[config.mk]
export PLATFORM = asap7
export DESIGN_NAME = seq_mag_cmp
export DESIGN_NICKNAME = d
export VERILOG_FILES = /design/src/rtl/seq_mag_cmp_pkg.sv /design/src/rtl/seq_mag_cmp_chunk.sv /design/src/rtl/seq_mag_cmp.sv
export SDC_FILE = /design/constraint.sdc
export NUM_CORES = 1
export LEC_CHECK = 0
export BUFFER_PORTS_ARGS = -buffer_cell BUFx4_ASAP7_75t_R
export CAP_MARGIN = 15
export CORE_MARGIN = 1
export CORE_UTILIZATION = 60
export CORNER = BC
export CTS_CLUSTER_SIZE = 12
export DETAILED_ROUTE_END_ITERATION = 6
export PLACE_DENSITY = 0.85
export SYNTH_ARGS = -nofsm -noshare
export SYNTH_HDL_FRONTEND = slang
export SYNTH_SLANG_ARGS = --single-unit
[constraint.sdc]
# times in ps, capacitances in fF
create_clock -name clk -period 579 [get_ports clk]
set_input_delay 57.9 -clock clk [delete_from_list [all_inputs] [get_ports clk]]
set_output_delay 57.9 -clock clk [all_outputs]
set_load 5 [all_outputs]
[src/rtl/seq_mag_cmp_pkg.sv]
// Shared definitions for the sequential magnitude comparator: FSM state
// encoding and the WIDTH/CHUNK legality check used at elaboration time.
package seq_mag_cmp_pkg;

    typedef enum logic [1:0] {
        ST_IDLE = 2'd0,
        ST_CMP  = 2'd1,
        ST_DONE = 2'd2
    } state_t;

    // True when the operand width splits into whole chunks of a legal size.
    function automatic bit chunk_cfg_ok(input int width, input int chunk);
        return (chunk >= 1) && (chunk <= width) && ((width % chunk) == 0);
    endfunction

endpackage

[src/rtl/seq_mag_cmp_chunk.sv]
// Combinational CHUNK-bit unsigned magnitude comparator (XNOR-prefix form).
module mag_cmp_chunk #(
    parameter int CHUNK = 4
) (
    input  logic [CHUNK-1:0] x,
    input  logic [CHUNK-1:0] y,
    output logic             gt,
    output logic             lt,
    output logic             eq
);

    logic [CHUNK-1:0] w_e;
    logic             w_hi_eq;

    assign w_e = x ~^ y;
    assign eq  = &w_e;

    // Walk MSB->LSB: a bit decides the result only if every higher bit matched.
    always_comb begin
        gt      = 1'b0;
        lt      = 1'b0;
        w_hi_eq = 1'b1;
        for (int i = CHUNK - 1; i >= 0; i--) begin
            gt      = gt | (w_hi_eq & x[i] & ~y[i]);
            lt      = lt | (w_hi_eq & ~x[i] & y[i]);
            w_hi_eq = w_hi_eq & w_e[i];
        end
    end

endmodule

[src/rtl/seq_mag_cmp.sv]
// Multi-cycle magnitude comparator: scans latched operands MSB-first one
// chunk per cycle and stops at the first differing chunk. Signed compares
// are turned into unsigned ones by flipping both sign bits on accept.
module seq_mag_cmp
    import seq_mag_cmp_pkg::*;
#(
    parameter int WIDTH = 32,
    parameter int CHUNK = 4,
    localparam int NCHUNK = WIDTH / CHUNK,
    localparam int CW = $clog2(NCHUNK + 1)
) (
    input  logic             clk,
    input  logic             rst_n,
    input  logic             start_valid,
    output logic             start_ready,
    input  logic [WIDTH-1:0] a,
    input  logic [WIDTH-1:0] b,
    input  logic             signed_mode,
    output logic             res_valid,
    input  logic             res_ready,
    output logic             agtb,
    output logic             altb,
    output logic             aeqb,
    output logic [CW-1:0]    cycles
);

    localparam int IW = (NCHUNK > 1) ? $clog2(NCHUNK) : 1;
    localparam logic [WIDTH-1:0] MSB_MASK = WIDTH'(1) << (WIDTH - 1);

    generate
        if (!chunk_cfg_ok(WIDTH, CHUNK)) begin : g_bad_cfg
            $error("seq_mag_cmp: WIDTH must be a positive multiple of CHUNK");
        end
    endgenerate

    state_t           r_state;
    state_t           w_state_nxt;
    logic [WIDTH-1:0] r_a;
    logic [WIDTH-1:0] r_b;
    logic [IW-1:0]    r_idx;
    logic [CW-1:0]    r_cycles;
    logic             r_agtb;
    logic             r_altb;
    logic             r_aeqb;

    logic [CHUNK-1:0] w_xs;
    logic [CHUNK-1:0] w_ys;
    logic             w_gt;
    logic             w_lt;
    logic             w_eq;
    logic             w_accept;
    logic             w_last;

    assign w_xs     = r_a[r_idx*CHUNK +: CHUNK];
    assign w_ys     = r_b[r_idx*CHUNK +: CHUNK];
    assign w_accept = start_valid && (r_state == ST_IDLE);
    assign w_last   = (r_idx == '0);

    mag_cmp_chunk #(.CHUNK(CHUNK)) u_chunk (
        .x  (w_xs),
        .y  (w_ys),
        .gt (w_gt),
        .lt (w_lt),
        .eq (w_eq)
    );

    // State register.
    always_ff @(posedge clk or negedge rst_n) begin
        if (!rst_n) r_state <= ST_IDLE;
        else        r_state <= w_state_nxt;
    end

    // Next-state logic: stop scanning at the first mismatch or after chunk 0.
    always_comb begin
        w_state_nxt = r_state;
        case (r_state)
            ST_IDLE: if (start_valid)        w_state_nxt = ST_CMP;
            ST_CMP:  if (!w_eq || w_last)    w_state_nxt = ST_DONE;
            ST_DONE: if (res_ready)          w_state_nxt = ST_IDLE;
            default:                         w_state_nxt = ST_IDLE;
        endcase
    end

    // Operand latch, chunk walk and result capture.
    always_ff @(posedge clk or negedge rst_n) begin
        if (!rst_n) begin
            r_a      <= '0;
            r_b      <= '0;
            r_idx    <= '0;
            r_cycles <= '0;
            r_agtb   <= 1'b0;
            r_altb   <= 1'b0;
            r_aeqb   <= 1'b0;
        end else if (w_accept) begin
            r_a      <= a ^ (signed_mode ? MSB_MASK : '0);
            r_b      <= b ^ (signed_mode ? MSB_MASK : '0);
            r_idx    <= IW'(NCHUNK - 1);
            r_cycles <= '0;
        end else if (r_state == ST_CMP) begin
            r_cycles <= r_cycles + CW'(1);
            if (!w_eq) begin
                r_agtb <= w_gt;
                r_altb <= w_lt;
                r_aeqb <= 1'b0;
            end else if (w_last) begin
                r_agtb <= 1'b0;
                r_altb <= 1'b0;
                r_aeqb <= 1'b1;
            end else begin
                r_idx  <= r_idx - IW'(1);
            end
        end
    end

    assign start_ready = (r_state == ST_IDLE);
    assign res_valid   = (r_state == ST_DONE);
    assign agtb        = r_agtb;
    assign altb        = r_altb;
    assign aeqb        = r_aeqb;
    assign cycles      = r_cycles;

endmodule

==> flow_metrics.py, run 1 <==
metrics = {
    "place": {
        "gp_congestion": 0.596,
        "dp_cells": 603,
        "portBuffers": 77,
        "dp.final_hpwl_um": 817,
        "post-place-ws_ps": 253,
    },
    "sta": {
        "setup-tns-final_ps": 0,
        "setup_ws_ps": 242,
        "hold_viol_final": 0,
        "clock-skew-final_ps": 6.47,
        "rsz0062_at_grt": "no",
        "fmax_ghz": 2.96,
        "slew_viol_final": 102,
        "tightest_slew_ps": 439,
        "setup_viol": 0,
        "fin_crit_ps": 337,
        "maxSlewHeadroom": -0.372,
        "period_share": 0.583,
    },
    "critical_path": {
        "cp_top_family": "simple AND/OR/NAND/NOR gates",
        "endpoint_kind": "flop",
        "start_kind": "flop",
        "required_ps": 612,
        "path_common_cell": "OA211x2",
        "timing_worst_setup_path_type": "reg -> reg",
        "cp_cell_sequence": "BUFx3, INVx4, AO21x1, OA211x2, OA211x2, OR4x1, OR2x2, OR3x1, NAND2x1",
        "arrival_ps": 370,
        "slowest_stage": "BUFx3",
        "path_max_fanout": 45,
        "cpPeakStageDelay_ps": 46,
        "r2r_setup_slack_ps": 242,
        "crit_buf_inv": 2,
    },
    "power": {
        "ir_worst_vdd_v": 0.00853,
        "p_leak_nw": 35.5,
        "power_density_mw_per_mm2": 13800,
    },
    "drt": {
        "vias_per_cell": 6.68,
        "drt-initial-drc-count": 188,
        "firstDrtPassIters": 3,
        "wl_per_cell_um": 1.80,
        "postRouteAntennaNets": 0,
        "totalWireLength_um": 1110,
        "drc": 0,
        "num_vias": 4134,
    },
    "grt": {
        "grt_pass1_vias": 4007,
        "gr-total-overflow": 0,
        "grt_pass1_wl_um": 1830,
        "grtUsageTotal": 0.100,
        "grt_max_degree": 122,
    },
    "yosys": {
        "synth_comb_area_leader": "compound AO/OA/AOI/OAI gates",
        "yosysSeqAreaShare": 0.483,
        "netlist_instances": 402,
        "synthAdderAreaFrac": 0.00440,
        "synth_area_um2": 59.6,
        "synth_largest_area_cell": "DFFASRHQNx1",
        "synth-warning-count": 1,
        "synth_top_cell_area_share": 0.483,
        "async_reset_ff_frac": 1.00,
        "synth_xor_area_frac": 0.00807,
        "ys.flop_type": "DFFASRHQNx1",
        "synth_compound_area_frac": 0.226,
        "ys_ff_latch": 76,
        "netlist_top_cells_area": "DFFASRHQNx1 48%, AO21x1 9.8%, NOR2x1 8.4%",
        "yosysUniqueCellTypes": 33,
        "avgSynthCellArea_um2": 0.148,
        "synthSimpleGateAreaFrac": 0.223,
    },
    "layout": {
        "diodes": 0,
        "multi_input_area_um2": 27.6,
        "final_net_count": 611,
        "areaGrowthSynthToFinish_pct": 21.5,
        "drive_gt1_frac": 0.296,
        "final_cell_mix": "77 x BUFx4, 76 x DFFASRHQNx1, 76 x TIEHIx1, 67 x AO21x1, 57 x NOR2x1",
        "fillers": 511,
        "seqCellArea_um2": 28.8,
        "final_common_cell": "BUFx4",
        "stdcell_count": 619,
    },
    "cts": {
        "insertion_delay_ps": 50,
        "clk_pin_slew_ps": 29,
        "holdBufCountCts": 0,
        "cts_max_path_buffers": 2,
        "cts_tree": "done",
        "numCtsBuffers": 9,
        "cts_root_buffer": "BUFx2",
        "clock_sinks": 76,
        "h-tree-depth": 3,
        "cts_setup_buffers": 0,
        "post_cts_resized": 0,
    },
    "run_status": {
        "status": "complete, but fails checks",
        "failed_checks": "max-slew violations",
    },
    "floorplan": {
        "ios": 78,
        "die_y_um": 12.0,
        "start_util": 0.617,
        "fp.coreArea_um2": 96.6,
        "fp-row-count": 36,
        "dieArea_um2": 143,
        "die_x_um": 12.0,
    },
    "flow_run": {
        "maxCapViolCount": 0,
    },
    "min_path": {
        "min_path_type": "in -> async",
    },
}
## synthesized netlist by cell type, types with 5 or more instances
cell	n
AOI22x1	5
BUFx2	15
OR3x1	7
AND2x2	23
NAND2x1	46
AO21x1	67
OA211x2	16
AOI211x1	7
INVx1	20
AO33x2	6
NOR2x1	57
OR2x2	7
DFFASRHQNx1	76
OAI21x1	5
AOI21x1	10
## cells by family (layout without fill, tap and decap cells)
group	count (synthesis)	in the layout
AO/OA/AOI/OAI	124	124
XOR/XNOR	3	3
adder cells (fa/ha/maj)	2	2
AND/OR/NAND/NOR	150	150
other	1	76
buffers and inverters	46	116
flip-flops	76	76
## path summary, 6_finish.rpt
kind | start | cells after the start | end
worst max register to register | r_idx[0] | 9 | r_state[0]
worst max-delay path | r_idx[0] | 9 | r_state[0]
max in group asynchronous | rst_n | 1 | r_a[16]
min in group clk | b[25] | 2 | r_b[25]
worst min register to register | agtb | 1 | agtb
worst min-delay path | rst_n | 1 | r_a[15]
## per-layer routing
| metal | up-vias | track usage | wire (um) |
|---|---|---|---|
| M7 | - | 0 | 0 |
| M6 | 0 | 0 | 0 |
| M5 | 0 | 0.0289 | 44 |
| M4 | 50 | 0.0383 | 115 |
| M3 | 279 | 0.205 | 564 |
| M2 | 2240 | 0.222 | 388 |
| M1 | 1565 | - | - |
## final cells by class
type / instances / area share
Tie cell: 76 / 0.0459
Timing Repair Buffer: 78 / 0.110
Inverter: 22 / 0.0141
Clock buffer: 12 / 0.0179
Clock inverter: 4 / 0.00483
Tap cell: 72 / 0.0290
Sequential cell: 76 / 0.398
Multi-Input combinational cell: 279 / 0.381
## state kept, by name (all words and copies together), names as in the netlist
signal and count:
r_a 32, r_b 32, cycles 4, r_idx 3, r_state 2, aeqb 1, agtb 1, altb 1
## power by group
| part | internal, mW | switching [mW] |
|---|---|---|
| sequential | 0.324 | 0.0823 |
| combinational | 0.238 | 0.224 |
| clock | 0.0565 | 0.0732 |
## through the flow
step                      total power [mW]   util  area [um^2]  hold WS [ps]
after global placement               0.851  0.733         70.8          38.4
after CTS                            0.985  0.750         72.5          22.3
after global routing                  1.02  0.750         72.5          19.7
after floorplan                      0.791      -         62.9          37.2
final                                0.998  0.750         72.5          11.6
after detailed placement             0.859  0.733         70.8          39.1
(Power assumes the default switching activity.)
==> inputs of run 2 (changes only) <==
- ABC_AREA: unset -> 1
- CORE_UTILIZATION: 60 -> 58
- PLACE_DENSITY: 0.85 -> 0.82
- clock period: 579 -> 339 ps (I/O delays scaled with it)
==> run 2 against run 1 <==
Effect of this change: global-route usage shrank 0.87 points; worst hold slack got worse by 8.3 ps; via count grew 6.0%; highest routed layer unchanged; the flow now finishes without violations; clock skew decreased by 2.3 ps; area after synthesis is 7.6% higher; synthesized cell count is 9.5% higher; critical path depth up 3; flip-flop and latch count is the same; core utilization is 0.73 points higher; clock power rose by 72%; power grew 99%; count of clock-buffer cells in the layout is 3 higher.
==> flow_metrics.py, run 2 <==
metrics = {
    "cts": {
        "h-tree-depth": 3,
        "cts_tree": "done",
        "clock_sinks": 76,
        "clk_pin_slew_ps": 25,
        "numCtsBuffers": 9,
        "cts_root_buffer": "BUFx2",
        "insertion_delay_ps": 47,
        "cts_setup_buffers": 0,
        "cts_max_path_buffers": 2,
    },
    "drt": {
        "num_vias": 4382,
        "postRouteAntennaNets": 0,
        "wl_per_cell_um": 1.56,
        "totalWireLength_um": 1130,
        "drc": 0,
        "drt-initial-drc-count": 113,
        "firstDrtPassIters": 3,
        "vias_per_cell": 6.05,
    },
    "yosys": {
        "ys_ff_latch": 76,
        "synth_compound_area_frac": 0.218,
        "synth_xor_area_frac": 0.0257,
        "yosysUniqueCellTypes": 26,
        "netlist_instances": 440,
        "avgSynthCellArea_um2": 0.146,
        "synthAdderAreaFrac": 0,
        "synth_commonest_cells": "105 x NOR2x1, 76 x DFFASRHQNx1, 71 x AO21x1, 35 x AOI21x1, 33 x NAND2x1",
        "synth_comb_area_leader": "simple AND/OR/NAND/NOR gates",
        "synth_area_um2": 64.2,
        "synthSimpleGateAreaFrac": 0.238,
        "netlist_top_cells_area": "DFFASRHQNx1 45%, NOR2x1 14%, AO21x1 9.7%",
        "synth-warning-count": 1,
        "synth_top_cell_area_share": 0.449,
        "yosysMostFrequentCell": "NOR2x1",
        "ys.flop_type": "DFFASRHQNx1",
        "synth_largest_area_cell": "DFFASRHQNx1",
        "yosysSeqAreaShare": 0.449,
        "async_reset_ff_frac": 1.00,
    },
    "place": {
        "dp.final_hpwl_um": 807,
        "portBuffers": 77,
        "gp_congestion": 0.546,
        "dpl-instance-area_um2": 75.4,
    },
    "critical_path": {
        "r2r-start": "r_idx[0]",
        "required_ps": 374,
        "cpPeakStageDelay_ps": 80,
        "start_kind": "flop",
        "arrival_ps": 323,
        "rr_endpoint": "r_idx[0]",
        "r2r_setup_slack_ps": 51,
        "cp_cell_sequence": "INVx11, NOR2x1, OAI21x1, AOI21x1, NOR2x1, XOR2x1, NOR2x2, NAND2x2, NOR2x1, NAND2x1, NAND2x1, NAND2x1",
        "endpoint_kind": "flop",
        "path_max_fanout": 27,
        "r2r_cells": 12,
        "timing_worst_setup_path_type": "reg -> reg",
        "slowest_stage": "DFFASRHQNx1",
        "startpoint": "r_idx[0]",
    },
    "floorplan": {
        "die_y_um": 12.5,
        "fp.coreArea_um2": 107,
        "fp-row-count": 38,
        "start_util": 0.597,
        "die_x_um": 12.5,
        "ios": 78,
        "dieArea_um2": 157,
    },
    "layout": {
        "design_area_um2": 81.4,
        "final_net_count": 713,
        "final_cell_mix": "105 x NOR2x1, 77 x BUFx4, 76 x DFFASRHQNx1, 76 x TIEHIx1, 71 x AO21x1",
        "drive_gt1_frac": 0.298,
        "fin_util": 0.758,
        "final_common_cell": "NOR2x1",
        "areaGrowthSynthToFinish_pct": 26.9,
        "fillers": 550,
        "diodes": 0,
    },
    "power": {
        "total_power_mw": 1.98,
        "power_density_mw_per_mm2": 24400,
        "p_leak_nw": 41.1,
        "ir_worst_vdd_v": 0.0149,
    },
    "flow_run": {
        "maxCapViolCount": 0,
    },
    "grt": {
        "gr-total-overflow": 0,
        "grt_pass1_vias": 4103,
        "grt.m3_usage": 0.173,
        "grtUsageTotal": 0.0917,
        "busiest_layer": "M2",
        "m4_usage": 0.0357,
        "grt_pass1_wl_um": 1860,
        "grt_max_degree": 77,
        "m2_usage": 0.216,
    },
    "min_path": {
        "min_to": "r_a[27]",
        "hold_depth": 2,
        "holdCritStartpoint": "a[27]",
        "min_path_type": "in -> reg",
    },
    "sta": {
        "fin_crit_ps": 288,
        "fmax_ghz": 3.47,
        "hold_viol_final": 0,
        "clock-skew-final_ps": 4.14,
        "holdWs_ps": 3.30,
        "slew_viol_final": 0,
        "rsz0062_at_grt": "no",
        "setup_viol": 0,
        "setup-tns-final_ps": 0,
        "tightest_slew_ps": 213,
        "period_share": 0.851,
        "maxSlewHeadroom": 0.334,
    },
    "run_status": {
        "status": "finished clean",
    },
}
run 2: final cells by class:
type | count | area [um^2] | area share
Sequential cell | 76 | 28.8 | 0.354
Timing Repair Buffer | 145 | 13.2 | 0.162
Clock buffer | 15 | 1.66 | 0.0204
Multi-Input combinational cell | 312 | 31.0 | 0.380
Inverter | 24 | 1.21 | 0.0149
Tie cell | 76 | 3.32 | 0.0408
Tap cell | 76 | 2.22 | 0.0272
run 2: metrics by stage:
step / cells / worst slack (ps)
finish: 724 / 50.7
global route: 724 / 42.5
CTS: 665 / 54.3
detailed placement: 649 / 57.8
global placement: 649 / 61.2
floorplan: 515 / 96.5
run 2: metal layers:
metal,vias up,wire length (um)
M7,-,0
M6,0,0
M1,1746,-
M5,0,44
M2,2362,428
M4,52,96
M3,222,561
run 2: worst max-delay path by stage:
| stage | end | slack [ps] | depth (start not counted) |
|---|---|---|---|
| 6_report | r_idx[0] | 51 | 12 |
| 5_1_grt | agtb | 43 | 11 |
| 4_1_cts | agtb | 54 | 11 |
| 3_5_place_dp | agtb | 58 | 11 |
| 3_3_place_gp | agtb | 61 | 11 |
| 2_1_floorplan | agtb | 97 | 12 |
run 2: repair_timing:
item | 4_1_cts | 5_1_grt
gates resized for setup | 0 | 0
hold buffers | 1 | 59
hold endpoints to repair | 1 | 62
run 2: critical path: cells and delay by family, from the launching register on:
kind	cells	cell delay, ps
XOR/XNOR	1	25
buffers and inverters	1	26
AO/OA/AOI/OAI	2	24
AND/OR/NAND/NOR	8	109
flip-flops	1	80
run 2: kinds of logic after synthesis:
family | count (synthesis)
AO/OA/AOI/OAI | 138
flip-flops | 76
other | 1
AND/OR/NAND/NOR | 164
XOR/XNOR | 10
buffers and inverters | 51
run 2: power breakdown:
part           internal (mW)  switching (mW)
logic                  0.498           0.555
registers              0.550           0.159
clock network          0.112           0.111
==> inputs of run 3 (changes only) <==
- CORE_MARGIN: 1 -> 0.75
- PLACE_DENSITY: 0.82 -> 0.93
==> run 3 against run 2 <==
Effect of this change: the flow now finishes with violations (negative hold slack); routed wire length rose by 4.6%; critical path depth fell by 1; non-clock buffer count rose by 1; die area fell by 7.8%; clock power fell by 9.9%; clock skew fell by 0.47 ps; critical path type unchanged.
==> flow_metrics.py, run 3 (synthesis results as in run 2) <==
metrics = {
    "run_status": {
        "status": "complete, but fails checks",
        "failed_checks": "negative hold slack",
    },
    "critical_path": {
        "cpPeakStageDelay_ps": 73,
        "start_kind": "flop",
        "slowest_stage": "DFFASRHQNx1",
        "endpoint_kind": "flop",
        "arrival_ps": 325,
        "path_max_fanout": 15,
        "required_ps": 375,
        "cp_cell_sequence": "BUFx3, AOI21x1, OAI21x1, AOI21x1, NOR2x1, XOR2x1, NOR2x2, NAND2x2, OAI21x1, NOR2x1, AOI21x1",
        "timing_worst_setup_path_type": "reg -> reg",
        "path_common_cell": "AOI21x1",
    },
    "drt": {
        "wl_m3_um": 617,
        "wl_m2_um": 419,
        "num_vias": 4482,
        "totalWireLength_um": 1180,
        "drc": 0,
        "vias_per_cell": 6.17,
        "postRouteAntennaNets": 0,
        "wl_m4_um": 101,
        "firstDrtPassIters": 4,
        "wl_per_cell_um": 1.63,
        "drt-initial-drc-count": 102,
    },
    "cts": {
        "h-tree-depth": 3,
        "clock_sinks": 76,
        "cts_tree": "done",
        "clk_pin_slew_ps": 28,
        "cts_max_path_buffers": 2,
        "cts_root_buffer": "BUFx2",
        "insertion_delay_ps": 47,
        "numCtsBuffers": 9,
    },
    "sta": {
        "setup-tns-final_ps": 0,
        "fin_crit_ps": 289,
        "clock-skew-final_ps": 3.67,
        "holdWs_ps": -5.83,
        "hold_viol_final": 4,
        "setup_viol": 0,
        "maxSlewHeadroom": 0.393,
        "tightest_slew_ps": 194,
        "period_share": 0.853,
        "rsz0062_at_grt": "no",
        "fmax_ghz": 3.46,
        "slew_viol_final": 0,
        "setup_ws_ps": 49.9,
    },
    "place": {
        "dp.final_hpwl_um": 815,
        "portBuffers": 77,
        "gp_congestion": 0.579,
        "post-place-ws_ps": 54.9,
    },
    "floorplan": {
        "start_util": 0.597,
        "ios": 78,
        "die_x_um": 12.0,
        "dieArea_um2": 144,
        "die_y_um": 12.0,
        "fp-row-count": 38,
        "fp.coreArea_um2": 107,
    },
    "grt": {
        "grt_pass1_vias": 4107,
        "gr-total-overflow": 0,
        "grt_max_degree": 77,
        "grtUsageTotal": 0.0974,
        "grt_pass1_wl_um": 1880,
    },
    "power": {
        "total_power_mw": 1.96,
        "p_leak_nw": 40.7,
        "ir_worst_vdd_v": 0.0124,
        "power_density_mw_per_mm2": 24100,
    },
    "min_path": {
        "min_path_type": "in -> async",
    },
    "layout": {
        "final_common_cell": "NOR2x1",
        "final_cell_mix": "105 x NOR2x1, 77 x BUFx4, 76 x DFFASRHQNx1, 76 x TIEHIx1, 72 x BUFx2",
        "multi_input_area_um2": 31.0,
        "final_net_count": 714,
        "seqCellArea_um2": 28.8,
        "areaGrowthSynthToFinish_pct": 26.6,
        "diodes": 0,
        "fin_util": 0.755,
        "drive_gt1_frac": 0.300,
        "fillers": 482,
    },
    "flow_run": {
        "maxCapViolCount": 0,
    },
}
-- run 3: cell count changes in the layout (fill, tap and decap cells not counted), sizes merged --
cell,change
INV,+3
BUF,-1
-- run 3: what timing repair did --
item	4_1_cts	5_1_grt
setup buffers	0	0
endpoints found under the hold margin	1	61
gates resized for setup	0	0
hold buffers	1	61
-- run 3: worst paths after layout --
check                      slack (ps)   endpoint  cells after the start  startpoint
setup / recovery                   50       agtb                     11    r_idx[0]
hold / removal                     -6    r_a[21]                      1       rst_n
setup reg to reg                   50       agtb                     11    r_idx[0]
hold reg to reg                    40  cycles[2]                      1   cycles[2]
max in group asynchronous         284    r_a[26]                      1       rst_n
min in group clk                    3    r_a[24]                      2       a[24]
-- run 3: power by group --
| part | total, mW | internal [mW] | switching, mW |
|---|---|---|---|
| clock | 0.201 | 0.0839 | 0.117 |
| sequential | 0.706 | 0.550 | 0.156 |
| combinational | 1.05 | 0.488 | 0.566 |
-- run 3: area by class of cell --
type / count / share of cell area
repair buffers: 146 / 0.162
well taps: 76 / 0.0273
clock buffers: 13 / 0.0154
tie cells: 76 / 0.0409
inverters: 24 / 0.0149
multi-input cells: 312 / 0.382
flip-flops and latches: 76 / 0.355
clock inverters: 3 / 0.00287
-- run 3: metal layers --
layer,track usage,part of all wire
M3,0.187,0.52
M4,0.0193,0.085
M7,0,0
M2,0.233,0.35
M6,0,0
M5,0.0428,0.037
-- run 3: critical path: cells and delay by family, from the launching register on --
family | cells | cell delay, ps
AO/OA/AOI/OAI | 5 | 74
flip-flops | 1 | 73
AND/OR/NAND/NOR | 4 | 61
buffers and inverters | 1 | 39
XOR/XNOR | 1 | 25
-- run 3: metrics by stage --
stage / hold slack, ps / std cells / instance area, um^2
after global placement: 39.2 / 648 / 75.2
after detailed placement: 40.0 / 648 / 75.2
after floorplan: 17.0 / 515 / 67.4
after CTS: 0.535 / 665 / 76.7
final: -5.83 / 726 / 81.2
after global routing: 0.161 / 726 / 81.2
